$ cat config.mk
export PLATFORM = ihp-sg13g2
export DESIGN_NAME = rule90_seed_loader_flat
export DESIGN_NICKNAME = d
export VERILOG_FILES = /design/src/rtl/rule90_pkg.sv /design/src/rtl/rule90_seed_loader_if.sv /design/src/rtl/rule90_seed_loader.sv /design/src/flat_wrapper.sv
export SDC_FILE = /design/constraint.sdc
export NUM_CORES = 1
export LEC_CHECK = 0
export ABC_CLOCK_PERIOD_IN_PS = 1500
export BUFFER_PORTS_ARGS = -buffer_cell sg13g2_buf_2
export CAP_MARGIN = 30
export CELL_PAD_IN_SITES_DETAIL_PLACEMENT = 0
export CELL_PAD_IN_SITES_GLOBAL_PLACEMENT = 1
export CORE_UTILIZATION = 45
export CTS_BUF_LIST = sg13g2_buf_4 sg13g2_buf_8
export DETAILED_ROUTE_END_ITERATION = 7
export HOLD_SLACK_MARGIN = 0.06
export PLACE_DENSITY = 0.88
export SLEW_MARGIN = 20
export SYNTH_ARGS = -nofsm -noshare
export SYNTH_HDL_FRONTEND = slang
export SYNTH_SLANG_ARGS = --single-unit
$ cat constraint.sdc
create_clock -name clk -period 1.5 [get_ports clk]
set_input_delay 0.3 -clock clk [delete_from_list [all_inputs] [get_ports clk]]
set_output_delay 0.3 -clock clk [all_outputs]
set_load 0.05 [all_outputs]
$ cat src/rtl/rule90_pkg.sv
// Shared definitions for the Rule 90 automaton and its seed loader:
// default widths and the loader state encoding.
package rule90_pkg;

  localparam int RULE90_CA_W   = 512;
  localparam int RULE90_WORD_W = 32;

  typedef enum logic [1:0] {
    IDLE   = 2'd0,
    FILL   = 2'd1,
    DRAIN  = 2'd2,
    COMMIT = 2'd3
  } state_e;

endpackage

$ cat src/rtl/rule90_seed_loader_if.sv
// Seed word stream (valid/ready with end-of-frame marker) feeding the loader.
interface rule90_seed_loader_if
  import rule90_pkg::*;
#(
  parameter int WORD_W = RULE90_WORD_W
);

  logic              s_valid;
  logic              s_ready;
  logic [WORD_W-1:0] s_data;
  logic              s_last;

  modport master (output s_valid, output s_data, output s_last, input s_ready);
  modport slave  (input s_valid, input s_data, input s_last, output s_ready);

endinterface

$ cat src/rtl/rule90_seed_loader.sv
// Assembles a streamed seed into a CA_W-bit vector and pulses load once per frame.
// Optional RULE90_SEED_LOADER_CNT_EN adds a 16-bit wrapping count of committed frames.
module rule90_seed_loader
  import rule90_pkg::*;
#(
  parameter int CA_W   = RULE90_CA_W,
  parameter int WORD_W = RULE90_WORD_W
) (
  input  logic                 clk,
  input  logic                 rst_n,
  rule90_seed_loader_if.slave  s,
  output logic                 load,
  output logic [CA_W-1:0]      data,
  output logic                 busy,
  output logic                 err_short,
  output logic                 err_long,
  input  logic                 err_clr
`ifdef RULE90_SEED_LOADER_CNT_EN
  ,
  output logic [15:0]          load_cnt
`endif
);

  localparam int WORDS = CA_W / WORD_W;
  localparam int IDX_W = $clog2(WORDS);
  localparam logic [IDX_W-1:0] LAST_IDX = IDX_W'(WORDS - 1);

  state_e           state;
  state_e           state_next;
  logic [IDX_W-1:0] idx;
  logic             xfer;
  logic             set_short;
  logic             set_long;

  // Ready is the only combinational output: it drops just for the COMMIT bubble.
  assign s.s_ready = (state != COMMIT);
  assign xfer      = s.s_valid & s.s_ready;

  always_comb begin
    // NOTE: every signal driven here gets a default first, so no path leaves it unassigned (no latch).
    state_next = state;
    set_short  = 1'b0;
    set_long   = 1'b0;
    case (state)
      IDLE: begin
        if (xfer) begin
          state_next = s.s_last ? COMMIT : FILL;
          set_short  = s.s_last;
        end
      end
      FILL: begin
        if (xfer) begin
          if (idx == LAST_IDX) begin
            state_next = s.s_last ? COMMIT : DRAIN;
            set_long   = ~s.s_last;
          end else if (s.s_last) begin
            state_next = COMMIT;
            set_short  = 1'b1;
          end
        end
      end
      DRAIN: begin
        if (xfer && s.s_last) state_next = COMMIT;
      end
      COMMIT: state_next = IDLE;
      default: state_next = IDLE;
    endcase
  end

  // NOTE: state lives in always_ff with non-blocking assignments only, so every
  // register samples the pre-edge values regardless of statement order.
  // NOTE: the wide assembly register is reset too, since data is an output with a defined reset value.
  always_ff @(posedge clk or negedge rst_n) begin
    if (!rst_n) begin
      state <= IDLE;
      idx   <= '0;
      data  <= '0;
      load  <= 1'b0;
      busy  <= 1'b0;
    end else begin
      state <= state_next;
      load  <= (state_next == COMMIT);
      busy  <= (state_next != IDLE);
      case (state)
        IDLE: begin
          if (xfer) begin
            data <= {{(CA_W - WORD_W){1'b0}}, s.s_data};
            idx  <= IDX_W'(1);
          end
        end
        FILL: begin
          if (xfer) begin
            data[idx*WORD_W +: WORD_W] <= s.s_data;
            // Saturate on the last slot; DRAIN keeps it parked there.
            if (idx != LAST_IDX) idx <= idx + 1'b1;
          end
        end
        COMMIT:  idx <= '0;
        default: ;
      endcase
    end
  end

  // A clear wins over a set landing on the same edge.
  always_ff @(posedge clk or negedge rst_n) begin
    if (!rst_n) begin
      err_short <= 1'b0;
      err_long  <= 1'b0;
    end else if (err_clr) begin
      err_short <= 1'b0;
      err_long  <= 1'b0;
    end else begin
      if (set_short) err_short <= 1'b1;
      if (set_long)  err_long  <= 1'b1;
    end
  end

`ifdef RULE90_SEED_LOADER_CNT_EN
  always_ff @(posedge clk or negedge rst_n) begin
    if (!rst_n) begin
      load_cnt <= '0;
    end else if (state_next == COMMIT) begin
      load_cnt <= load_cnt + 16'd1;
    end
  end
`endif

endmodule

$ cat src/flat_wrapper.sv
// flat-port wrapper written by rule: the top's interface ports become plain ports
module rule90_seed_loader_flat import rule90_pkg::*;
#(
  parameter int CA_W   = RULE90_CA_W,
  parameter int WORD_W = RULE90_WORD_W
)
  (clk, rst_n, load, data, busy, err_short, err_long, err_clr, s_s_valid, s_s_data, s_s_last, s_s_ready);
  rule90_seed_loader_if #(.WORD_W(WORD_W)) s_i ();
  input  logic clk;
  input  logic rst_n;
  output logic load;
  output logic [CA_W-1:0] data;
  output logic busy;
  output logic err_short;
  output logic err_long;
  input  logic err_clr;
  input wire logic [$bits(s_i.s_valid)-1:0] s_s_valid;
  input wire logic [$bits(s_i.s_data)-1:0] s_s_data;
  input wire logic [$bits(s_i.s_last)-1:0] s_s_last;
  output wire logic [$bits(s_i.s_ready)-1:0] s_s_ready;
  assign s_i.s_valid = s_s_valid;
  assign s_i.s_data = s_s_data;
  assign s_i.s_last = s_s_last;
  assign s_s_ready = s_i.s_ready;
  rule90_seed_loader #(.CA_W(CA_W), .WORD_W(WORD_W)) u_core (.clk(clk), .rst_n(rst_n), .s(s_i), .load(load), .data(data), .busy(busy), .err_short(err_short), .err_long(err_long), .err_clr(err_clr));
endmodule
Word level (Yosys, flattened, before mapping):

Index checks and enable logic that the tools add are counted.

* input bits: 37
* bits in registers: 522
* logic and storage cells: 60
* output and inout port bits: 517

* bitwise gates (word level): 2
* shift-type cells: 2
* eq/ne operators: 10
* reduce and logical (&&, ||, !) cells: 9
* muxes and demuxes: 28
* add/sub/neg operators: 2

Operators by type and width (count)
* $mux W512: 2
* $pmux W512 S2: 1
* $bwmux W512: 1
* $shift A32 B34 Y512 const A: 1
* $shiftx A32 B34 Y512: 1
* $neg A9 Y34: 1
* $mux W1: 12
* $mux W2: 6
* $mux W4: 3
* $pmux W4 S3: 1
* $pmux W2 S4: 1
* $reduce_bool A2 Y1: 4
* $eq A2 B2 Y1 const B: 3
* $ne A2 B1 Y1 const B: 3
* $add A4 B1 Y4 const B: 1
* $eq A4 B4 Y1 const B: 1
* $ne A4 B4 Y1 const B: 1
* $reduce_and A4 Y1: 1
* $reduce_and A3 Y1: 1
* $reduce_bool A3 Y1: 1
* $eq A2 B1 Y1 const B: 1
* $logic_not A2 Y1: 1
* $ne A2 B2 Y1 const B: 1
* $pmux W1 S2: 1
* 3 further kinds: 3

Logic depth before layout (Yosys ltp):

Gate-level depths: netlist (run 1).

* depth after elaboration: 6
* depth in mapped cells: 8
* mapped depth without buffers: 4

Worst setup path before layout (run 1):

Ideal clock, no wire load.

* path type: input to register
* start point: input s_s_valid
* end point: register u_core.data[158]
* cell stages on the path: 6
* library setup time: 0.118 ns
* data arrival time: 1.075 ns
* data required time: 1.382 ns
* path slack: 0.307 ns
* path through: nand3b_1 buf_4 nor4_2 buf_8 and2_1 a21o_1

* longest elaborated chain between the ends: 3

RTL lines
* start, declared: RTL line flat_wrapper.sv:17 `input wire logic [$bits(s_i.s_valid)-1:0] s_s_valid;`
* $and A1 B1 Y1 *: RTL line rule90_seed_loader.sv:37 `assign xfer = s.s_valid & s.s_ready;`
* $ne A2 B1 Y1 (no source line)
* $reduce_and A3 Y1 (no source line) *
* end signal, assigned: RTL line rule90_seed_loader.sv:87 `data <= {{(CA_W - WORD_W){1'b0}}, s.s_data};`
* end signal, assigned by index: RTL line rule90_seed_loader.sv:93 `data[idx*WORD_W +: WORD_W] <= s.s_data;`
* end, declared: RTL line rule90_seed_loader.sv:13 `output logic [CA_W-1:0] data,`

Every way passes the cells marked *; elsewhere a longest branch is shown, timed or not.
A chain may end at the register's enable or synchronous reset.

Final worst setup path (run 1):

* start point: register u_core.idx[1]
* end point: register u_core.data[414]

* longest elaborated chain between the ends: 5

RTL lines
* start, declared: RTL line rule90_seed_loader.sv:30 `logic [IDX_W-1:0] idx;`
* start signal, assigned: RTL line rule90_seed_loader.sv:95 `if (idx != LAST_IDX) idx <= idx + 1'b1;`
* $neg A9 Y34 *: RTL line rule90_seed_loader.sv:93
* $shiftx A32 B34 Y512 / $shift A32 B34 Y512 (equally long branches): RTL line rule90_seed_loader.sv:93
* $bwmux W512 *: RTL line rule90_seed_loader.sv:93
* $mux W512 *: RTL line rule90_seed_loader.sv:92 `if (xfer) begin`
* $pmux W512 S2 *: RTL line rule90_seed_loader.sv:84 `case (state)`

Every way passes the cells marked *; elsewhere a longest branch is shown, timed or not. The select of a mux whose other input is x is not followed.

==> reports/results.txt, run 1 <==
mapped cell area - 39,100 µm²
diode count - 0
Top Ports - 554
CTS buffer count - 83
layout overhead on the synthesized area - 25.4%
routed wire length - 109 mm
critical path's most frequent cell - buf_1
drc violations - 0
switch share - 0.289
final setup skew - 0.0103 ns
vias - 17,400
worst-path cell chain - buf_2 -> buf_1 -> nand2b_1 -> o21ai_1 -> nand2_1 -> buf_4 -> buf_1 -> a21o_1
setup violators final - 0
max-slew violation count - 0
#FFs+latches synth - 522
Final nets - 2,727
Synth top area share - 0.654
critical path fanouts, max - 8
CP max-delay cell - dfrbpq_1
Worst Max-Slew Pin Slew - 0.441 ns
Worst Hold Class - in2reg
Initial DRT Pass Iterations - 5
initial antenna violation count - 0
RSZ-0062 raised after global routing - false
Gate power share - 0.265
fmax - 704 MHz
filler instances - 4,357
Clk pwr share - 0.199
synth top area cells - dfrbpq_1 65%, a21o_1 14%, nor3_1 4.4%
area leader, netlist - dfrbpq_1
antenna viol nets, final - 0
Area after DPL - 46,700 µm²
Sw Pwr - 12,200 µW
synth unique cells - 28
Die Footprint - 109,000 µm²
Synthesis Warnings - 1
total power - 42,200 µW
CTS Buffer Depth - 3
max-cap viol count - 0
Seq pwr share - 0.536
Root Driver - buf_8
ratio of cells with drive above 1 in the final layout - 0.303
Die X - 330 µm
Buf+Inv Stages, Crit Path - 4
crit path time final - 1.42 ns
DPL Wire Length - 87.2 mm
Worst-path clk slew - 0.03 ns
vias in the first global route - 18,200
grt ovf - 0
net count after synthesis - 1,867
Die Ht - 330 µm
slowest stage delay, CP - 0.18 ns
sequential-to-total area share from yosys stat - 0.654
Peak VDD IR - 26.2 mV
Starting Density - 0.457
Synth Flop Type - dfrbpq_1
post-route cell area - 49,100 µm²
drt via density - 6.42
Syn Inst Count - 1,830
kind of critical path - reg2reg
Leak - 2.65 µW
Req. time, crit path - 1.73 ns
htree depth - 4
row count - 77
CTS sink count - 522
port buffer count - 553
Data arrival, critical path - 1.65 ns
Pint - 30,000 µW
status - finished, violations left
core area - 85,600 µm²
GRT Util Overall - 0.126
Worst setup SP type - flip-flop
final worst-path cycle share - 0.947
pins over their fanout limit - 1
most common cell after layout, fill and taps aside - buf_2
final hold vios - 0
Crit. End Element - flip-flop
placed cells - 2,601
cell family with most CP delay - buffers and inverters
tap cell count - 0
CTS tree - built
Finished Core Util - 0.573
fin cells - 2,704
Rel. slew slack - 0.824
Post-Syn Area per Cell - 21.4 µm²
drt wl/cell - 40.1 µm
number of DRC markers in iteration 0 - 1,072
gpl congestion - 0.585
first-pass GRT wire length - 154 mm
most frequent cells in the layout - 616 x buf_2, 522 x dfrbpq_1, 417 x a21o_1, 244 x buf_1, 200 x nor2_1
largest net degree at the start of global routing - 17
failing checks - fanout limit
cell area power density - 860 nW/µm²
clock latency on the worst-skew pair - 0.36 ns
WHS - 0.170 ns
==> timing repair <==
action / in CTS / in global routing
setup buffers: 2 / 1
endpoints found under the setup margin: 21 / 275
hold endpoints to repair: 2 / 0
hold buffers: 1 / 0
pin swaps: 1 / 4
resized for setup: 0 / 19
==> path summary, 6_finish.rpt <==
path                       cells after the start        startpoint               end  slack (ns)
max                                            8     u_core.idx[1]  u_core.data[414]        0.08
min                                            2          s_s_last       u_core.load        0.17
max reg2reg                                    8     u_core.idx[1]  u_core.data[414]        0.08
min reg2reg                                    2  u_core.data[502]  u_core.data[502]        0.29
max in group asynchronous                      4             rst_n  u_core.data[316]        0.65
min in group asynchronous                      2             rst_n    u_core.data[3]        0.36
==> synthesized netlist by cell type, drive strengths merged, types with 4 or more instances <==
library cell / instances
nand2: 86
or2: 4
a21o: 418
o21ai: 54
mux2: 64
inv: 6
buf: 178
and2: 66
nor2: 200
nor3: 190
nor2b: 5
dfrbpq: 522
nand2b: 13
a21oi: 6
nand3: 4
==> layout make-up <==
class | instances | area, µm² | share of cell area
clock buffer | 97 | 2290 | 0.0466
timing repair buffer | 953 | 9280 | 0.189
multi-input combinational | 1124 | 11900 | 0.242
inverter | 6 | 32.7 | 0.000666
clock inverter | 2 | 16.3 | 0.000333
sequential | 522 | 25600 | 0.521
==> flip-flops by register name (all words and copies together) (netlist names) <==
| signal | flops |
|---|---|
| u_core.state | 2 |
| u_core.load | 1 |
| u_core.data | 512 |
| u_core.err_short | 1 |
| u_core.err_long | 1 |
| u_core.idx | 4 |
| u_core.busy | 1 |
==> power by group through the flow <==
stage	clock network [µW]	logic [µW]	registers, µW
final	8380	11200	22600
after global routing	8860	11800	22700
after CTS	8350	11200	22600
after detailed placement	0	11100	22800
after global placement	0	10900	22700
after floorplan	0	3420	25600
==> routing by layer <==
metal   global-route usage  wire [µm]
Metal2               0.294      54400
Metal3               0.211      50700
Metal4             0.00445       3200
Metal5            0.000445        270
==> stage by stage <==
| stage | worst slack, ns | setup TNS (ns) |
|---|---|---|
| global placement | -0.107 | -1.00 |
| finish | 0.0799 | 0 |
| detailed placement | -0.103 | -1.48 |
| CTS | 0.00655 | 0 |
| floorplan | 0.307 | 0 |
| global route | 0.00163 | 0 |
==> cell families after synthesis <==
kind of cell | count (synthesis) | share of synthesized area
AO/OA/AOI/OAI | 479 | 0.150
buffers and inverters | 184 | 0.0430
flip-flops | 522 | 0.654
multiplexers | 64 | 0.0297
AND/OR/NAND/NOR | 581 | 0.123
Note: power is estimated with default switching activity, not from simulation.
==> run 2, diff against run 1 <==
--- a/config.mk
+++ b/config.mk
@@ -8,13 +8,11 @@
 export ABC_CLOCK_PERIOD_IN_PS = 1500
 export BUFFER_PORTS_ARGS = -buffer_cell sg13g2_buf_2
 export CAP_MARGIN = 30
-export CELL_PAD_IN_SITES_DETAIL_PLACEMENT = 0
-export CELL_PAD_IN_SITES_GLOBAL_PLACEMENT = 1
-export CORE_UTILIZATION = 45
+export CORE_UTILIZATION = 50
 export CTS_BUF_LIST = sg13g2_buf_4 sg13g2_buf_8
 export DETAILED_ROUTE_END_ITERATION = 7
 export HOLD_SLACK_MARGIN = 0.06
-export PLACE_DENSITY = 0.88
+export PLACE_DENSITY = 0.81
 export SLEW_MARGIN = 20
 export SYNTH_ARGS = -nofsm -noshare
 export SYNTH_HDL_FRONTEND = slang
==> run 2 against run 1 <==
The run still ends with fanout limit unresolved. Worst setup slack worse by 0.018 ns. Non-clock buffer count increased by 17. Sequential share of layout area grew 0.15 points. Largest power group unchanged. Highest routed layer unchanged.
==> reports/results.txt, run 2 (same netlist as run 1, synthesis figures left out) <==
status - finished, violations left
failing checks - fanout limit
Area after DPL - 46,400 µm²
vias in the first global route - 18,200
drt wl/cell - 39.4 µm
Die Ht - 315 µm
Starting Density - 0.507
max-slew violation count - 0
number of DRC markers in iteration 0 - 1,249
max reg flops - 512
Data arrival, critical path - 1.68 ns
Rel. slew slack - 0.861
biggest regs - u_core.data x512, u_core.idx x4, u_core.state x2
Final WS setup - 0.0615 ns
CTS buffer count - 83
filler instances - 3,552
hold_sp - s_s_last
layout overhead on the synthesized area - 25.1%
Final nets - 2,744
max-cap viol count - 0
Worst R2R Start - u_core.idx[3]
Root Driver - buf_8
fmax - 695 MHz
Clk pwr share - 0.198
most frequent cells in the layout - 630 x buf_2, 522 x dfrbpq_1, 418 x a21o_1, 264 x buf_1, 200 x nor2_1
Worst Max-Slew Pin Slew - 0.348 ns
setup violators final - 0
CTS Buffer Depth - 3
Critical path origin - u_core.idx[3]
CTS sink count - 522
Worst setup SP type - flip-flop
Finished Core Util - 0.635
Sw Pwr - 12,300 µW
post-route cell area - 48,900 µm²
Total Neg Setup Slack - 0 ns
critical path fanouts, max - 8
cell area power density - 865 nW/µm²
register with the most flip-flops - u_core.data
Top Ports - 554
ratio of cells with drive above 1 in the final layout - 0.303
vias - 17,800
Peak VDD IR - 12.0 mV
final hold vios - 0
Crit. End Element - flip-flop
drc violations - 0
port buffer count - 553
Initial DRT Pass Iterations - 7
pins over their fanout limit - 1
core area - 77,100 µm²
Worst Hold Class - in2reg
tap cell count - 0
antenna viol nets, final - 0
gpl congestion - 0.595
Die Footprint - 99,000 µm²
Pint - 30,000 µW
Die X - 315 µm
final setup skew - 0.0107 ns
most common cell after layout, fill and taps aside - buf_2
diode count - 0
CTS tree - built
initial antenna violation count - 0
row count - 73
final worst-path cycle share - 0.959
Req. time, crit path - 1.74 ns
kind of critical path - reg2reg
largest net degree at the start of global routing - 17
switch share - 0.290
first-pass GRT wire length - 153 mm
DPL Wire Length - 84.9 mm
htree depth - 4
dpl ws - -0.195 ns
clock latency on the worst-skew pair - 0.36 ns
WHS - 0.152 ns
Worst-path clk slew - 0.03 ns
grt ovf - 0
Gate power share - 0.268
drt via density - 6.54
Seq pwr share - 0.534
crit path time final - 1.44 ns
Leak - 2.15 µW
GRT Util Overall - 0.136
routed wire length - 107 mm
## run 2: cell count changes in the layout (fill, tap and decap cells not counted), sizes merged
cell  delta
buf     +17
## run 2: final cells by class
type | instances | area, µm² | area share
sequential | 522 | 25600 | 0.523
multi-input combinational | 1124 | 11900 | 0.243
timing repair buffer | 970 | 9100 | 0.186
clock buffer | 97 | 2290 | 0.0468
inverter | 6 | 32.7 | 0.000668
clock inverter | 2 | 16.3 | 0.000334
## run 2: critical path, stage by stage, from the launching register on
cell and delay [ns]:
dfrbpq_1 0.18, buf_2 0.13, buf_1 0.11, nand2b_1 0.15
or2_2 0.20, buf_1 0.16, buf_2 0.15, nor3_1 0.14
a21o_1 0.11
## run 2: power by group through the flow
stage	clock network (µW)	registers [µW]	logic, µW
6_report	8370	22600	11300
3_5_place_dp	0	22800	11100
3_3_place_gp	0	22700	10900
4_1_cts	8320	22600	11300
5_1_grt	8850	22700	12000
2_1_floorplan	0	25600	3420
## run 2: metal layers
| layer | vias to the layer above | share of wire | wire [µm] | global-route usage |
|---|---|---|---|---|
| Metal1 | 8456 | - | - | - |
| Metal2 | 8756 | 0.49 | 53000 | 0.324 |
| Metal3 | 566 | 0.46 | 49800 | 0.225 |
| Metal4 | 15 | 0.038 | 4040 | 0.00340 |
| Metal5 | - | 0.0031 | 333 | 0.00150 |
## run 2: worst paths after layout
| check | to | slack [ns] | depth (start not counted) |
|---|---|---|---|
| max in group asynchronous | u_core.state[1] | 0.58 | 5 |
| worst max register to register | u_core.data[223] | 0.06 | 8 |
| worst min register to register | u_core.data[486] | 0.28 | 2 |
| min in group asynchronous | u_core.data[477] | 0.42 | 2 |
| worst max-delay path | u_core.data[223] | 0.06 | 8 |
| worst min-delay path | u_core.load | 0.15 | 2 |
## run 2: repair_timing
action	4_1_cts	5_1_grt
pin swaps	5	3
resized for setup	8	26
setup endpoints to repair	121	195
hold endpoints to repair	2	0
setup buffers	9	8
hold buffers	1	0
## run 2: stage by stage
| step | std cells | power (µW) |
|---|---|---|
| 2_1_floorplan | 1830 | 29000 |
| 3_3_place_gp | 2600 | 33600 |
| 6_report | 2721 | 42300 |
| 5_1_grt | 2721 | 43500 |
| 3_5_place_dp | 2604 | 33900 |
| 4_1_cts | 2713 | 42200 |
==> run 3, diff against run 2 <==
--- a/config.mk
+++ b/config.mk
@@ -5,9 +5,10 @@
 export SDC_FILE = /design/constraint.sdc
 export NUM_CORES = 1
 export LEC_CHECK = 0
-export ABC_CLOCK_PERIOD_IN_PS = 1500
+export ABC_CLOCK_PERIOD_IN_PS = 1810
 export BUFFER_PORTS_ARGS = -buffer_cell sg13g2_buf_2
 export CAP_MARGIN = 30
+export CORE_ASPECT_RATIO = 0.5
 export CORE_UTILIZATION = 50
 export CTS_BUF_LIST = sg13g2_buf_4 sg13g2_buf_8
 export DETAILED_ROUTE_END_ITERATION = 7
==> constraint.sdc (replaced) <==
create_clock -name clk -period 1.81 [get_ports clk]
set_input_delay 0.362 -clock clk [delete_from_list [all_inputs] [get_ports clk]]
set_output_delay 0.362 -clock clk [all_outputs]
set_load 0.05 [all_outputs]
==> run 3 against run 2 <==
Power down 19%. The run still ends with fanout limit unresolved. Critical endpoint is now u_core.data[377]. Final cell count down 1.7%. Core utilization down 0.54 points. Sequential share of layout area up 1.1 points. Design area down 2.0%.
==> reports/results.txt, run 3 (same netlist as run 1, synthesis figures left out) <==
status - finished, violations left
failing checks - fanout limit
pins over their fanout limit - 1
CTS sink count - 522
cell area power density - 719 nW/µm²
drt wl/cell - 40.2 µm
htree depth - 4
initial antenna violation count - 0
Initial DRT Pass Iterations - 5
slowest stage delay, CP - 0.27 ns
Starting Density - 0.514
WL Metal4 - 8.29 mm
Die Footprint - 100,000 µm²
CTS-repair resized insts - 0
routed wire length - 107 mm
Peak VDD IR - 9.74 mV
ratio of cells with drive above 1 in the final layout - 0.273
total power - 34,500 µW
critical path's most frequent cell - buf_1
core area - 76,200 µm²
max reg flops - 512
routed length on Metal3 - 39.0 mm
Total Neg Setup Slack - 0 ns
GRT Util Overall - 0.134
register with the most flip-flops - u_core.data
largest net degree at the start of global routing - 17
Worst setup SP type - flip-flop
final hold vios - 0
filler instances - 3,593
Die X - 431 µm
Top Ports - 554
drt via density - 6.83
vias - 18,300
worst-path cell chain - buf_1 -> nor2b_2 -> nand4_1 -> buf_1 -> buf_1 -> nor2_1 -> a21o_1
FF+latch area - 25,600 µm²
CTS Buffer Depth - 3
Post-CTS Setup Inserts - 0
number of DRC markers in iteration 0 - 1,610
final setup skew - 0.00710 ns
Sw Pwr - 10,000 µW
Crit. End Element - flip-flop
fmax - 577 MHz
port buffer count - 553
RSZ-0062 raised after global routing - false
Root Driver - buf_8
gpl congestion - 0.508
Gate power share - 0.257
Worst-path clk slew - 0.03 ns
Multi-input gate area - 11,900 µm²
max-slew violation count - 0
most frequent cells in the layout - 594 x buf_2, 522 x dfrbpq_1, 418 x a21o_1, 303 x buf_1, 200 x nor2_1
grt ovf - 0
Metal2 Wirelength - 60.1 mm
CP max-delay cell - dfrbpq_1
Leak - 2.11 µW
Clk pwr share - 0.201
Pint - 24,400 µW
Seq pwr share - 0.542
setup violators final - 0
diode count - 0
Req. time, crit path - 2.04 ns
first-pass GRT wire length - 153 mm
WHS - 0.130 ns
drc violations - 0
CTS tree - built
vias in the first global route - 17,700
antenna viol nets, final - 0
tap cell count - 0
Worst Hold Class - in2reg
Final nets - 2,699
CTS buffer count - 83
Data arrival, critical path - 1.96 ns
kind of critical path - reg2reg
hold_buf cts - 0
clock latency on the worst-skew pair - 0.35 ns
max-cap viol count - 0
critical path fanouts, max - 8
crit path time final - 1.73 ns
Rel. slew slack - 0.810
layout overhead on the synthesized area - 22.5%
row count - 51
Die Ht - 233 µm
switch share - 0.291
Buf+Inv Stages, Crit Path - 3
most common cell after layout, fill and taps aside - buf_2
biggest regs - u_core.data x512, u_core.idx x4, u_core.state x2
Worst Max-Slew Pin Slew - 0.477 ns
final worst-path cycle share - 0.957
DPL Wire Length - 85.7 mm
cell family with most CP delay - buffers and inverters
-- run 3: worst paths after layout --
check,from,to,slack (ns),cells past startpoint
max reg2reg,u_core.state[0],u_core.data[377],0.08,7
min,err_clr,u_core.err_long,0.13,2
max in group asynchronous,rst_n,u_core.data[397],0.82,4
max,u_core.state[0],u_core.data[377],0.08,7
min in group asynchronous,rst_n,u_core.data[271],0.46,2
min reg2reg,u_core.data[487],u_core.data[487],0.29,2
-- run 3: per-layer routing --
layer / global-route usage / part of all wire
Metal5: 0 / 0.00052
Metal4: 0.0143 / 0.077
Metal3: 0.177 / 0.36
Metal2: 0.364 / 0.56
-- run 3: cell type report --
| class | instances | share of cell area |
|---|---|---|
| clock buffer | 97 | 0.0477 |
| clock inverter | 1 | 0.000379 |
| inverter | 6 | 0.000682 |
| multi-input combinational | 1124 | 0.248 |
| sequential | 522 | 0.534 |
| timing repair buffer | 925 | 0.170 |
-- run 3: worst register-to-register path: cells and delay by family, from the launching register on --
family | cells | stage delay, ns
buf+inv | 3 | 0.67
simple gates | 3 | 0.59
flops | 1 | 0.27
compound gates | 1 | 0.09
-- run 3: metrics by stage --
| step | setup slack, ns | area, µm² | utilization | instances |
|---|---|---|---|---|
| 2_1_floorplan | 0.555 | 39100 | - | 1830 |
| 3_3_place_gp | 0.145 | 45600 | 0.599 | 2577 |
| 3_5_place_dp | 0.0873 | 45600 | 0.599 | 2577 |
| 4_1_cts | 0.0712 | 47900 | 0.629 | 2675 |
| 5_1_grt | 0.00467 | 47900 | 0.629 | 2675 |
| 6_report | 0.0776 | 47900 | 0.629 | 2675 |
-- run 3: power groups by stage --
stage	logic, µW	clock network, µW	registers, µW
5_1_grt	9280	7300	18800
3_5_place_dp	8750	0	18800
2_1_floorplan	2830	0	21200
3_3_place_gp	8600	0	18800
6_report	8850	6930	18700
4_1_cts	8780	6890	18700
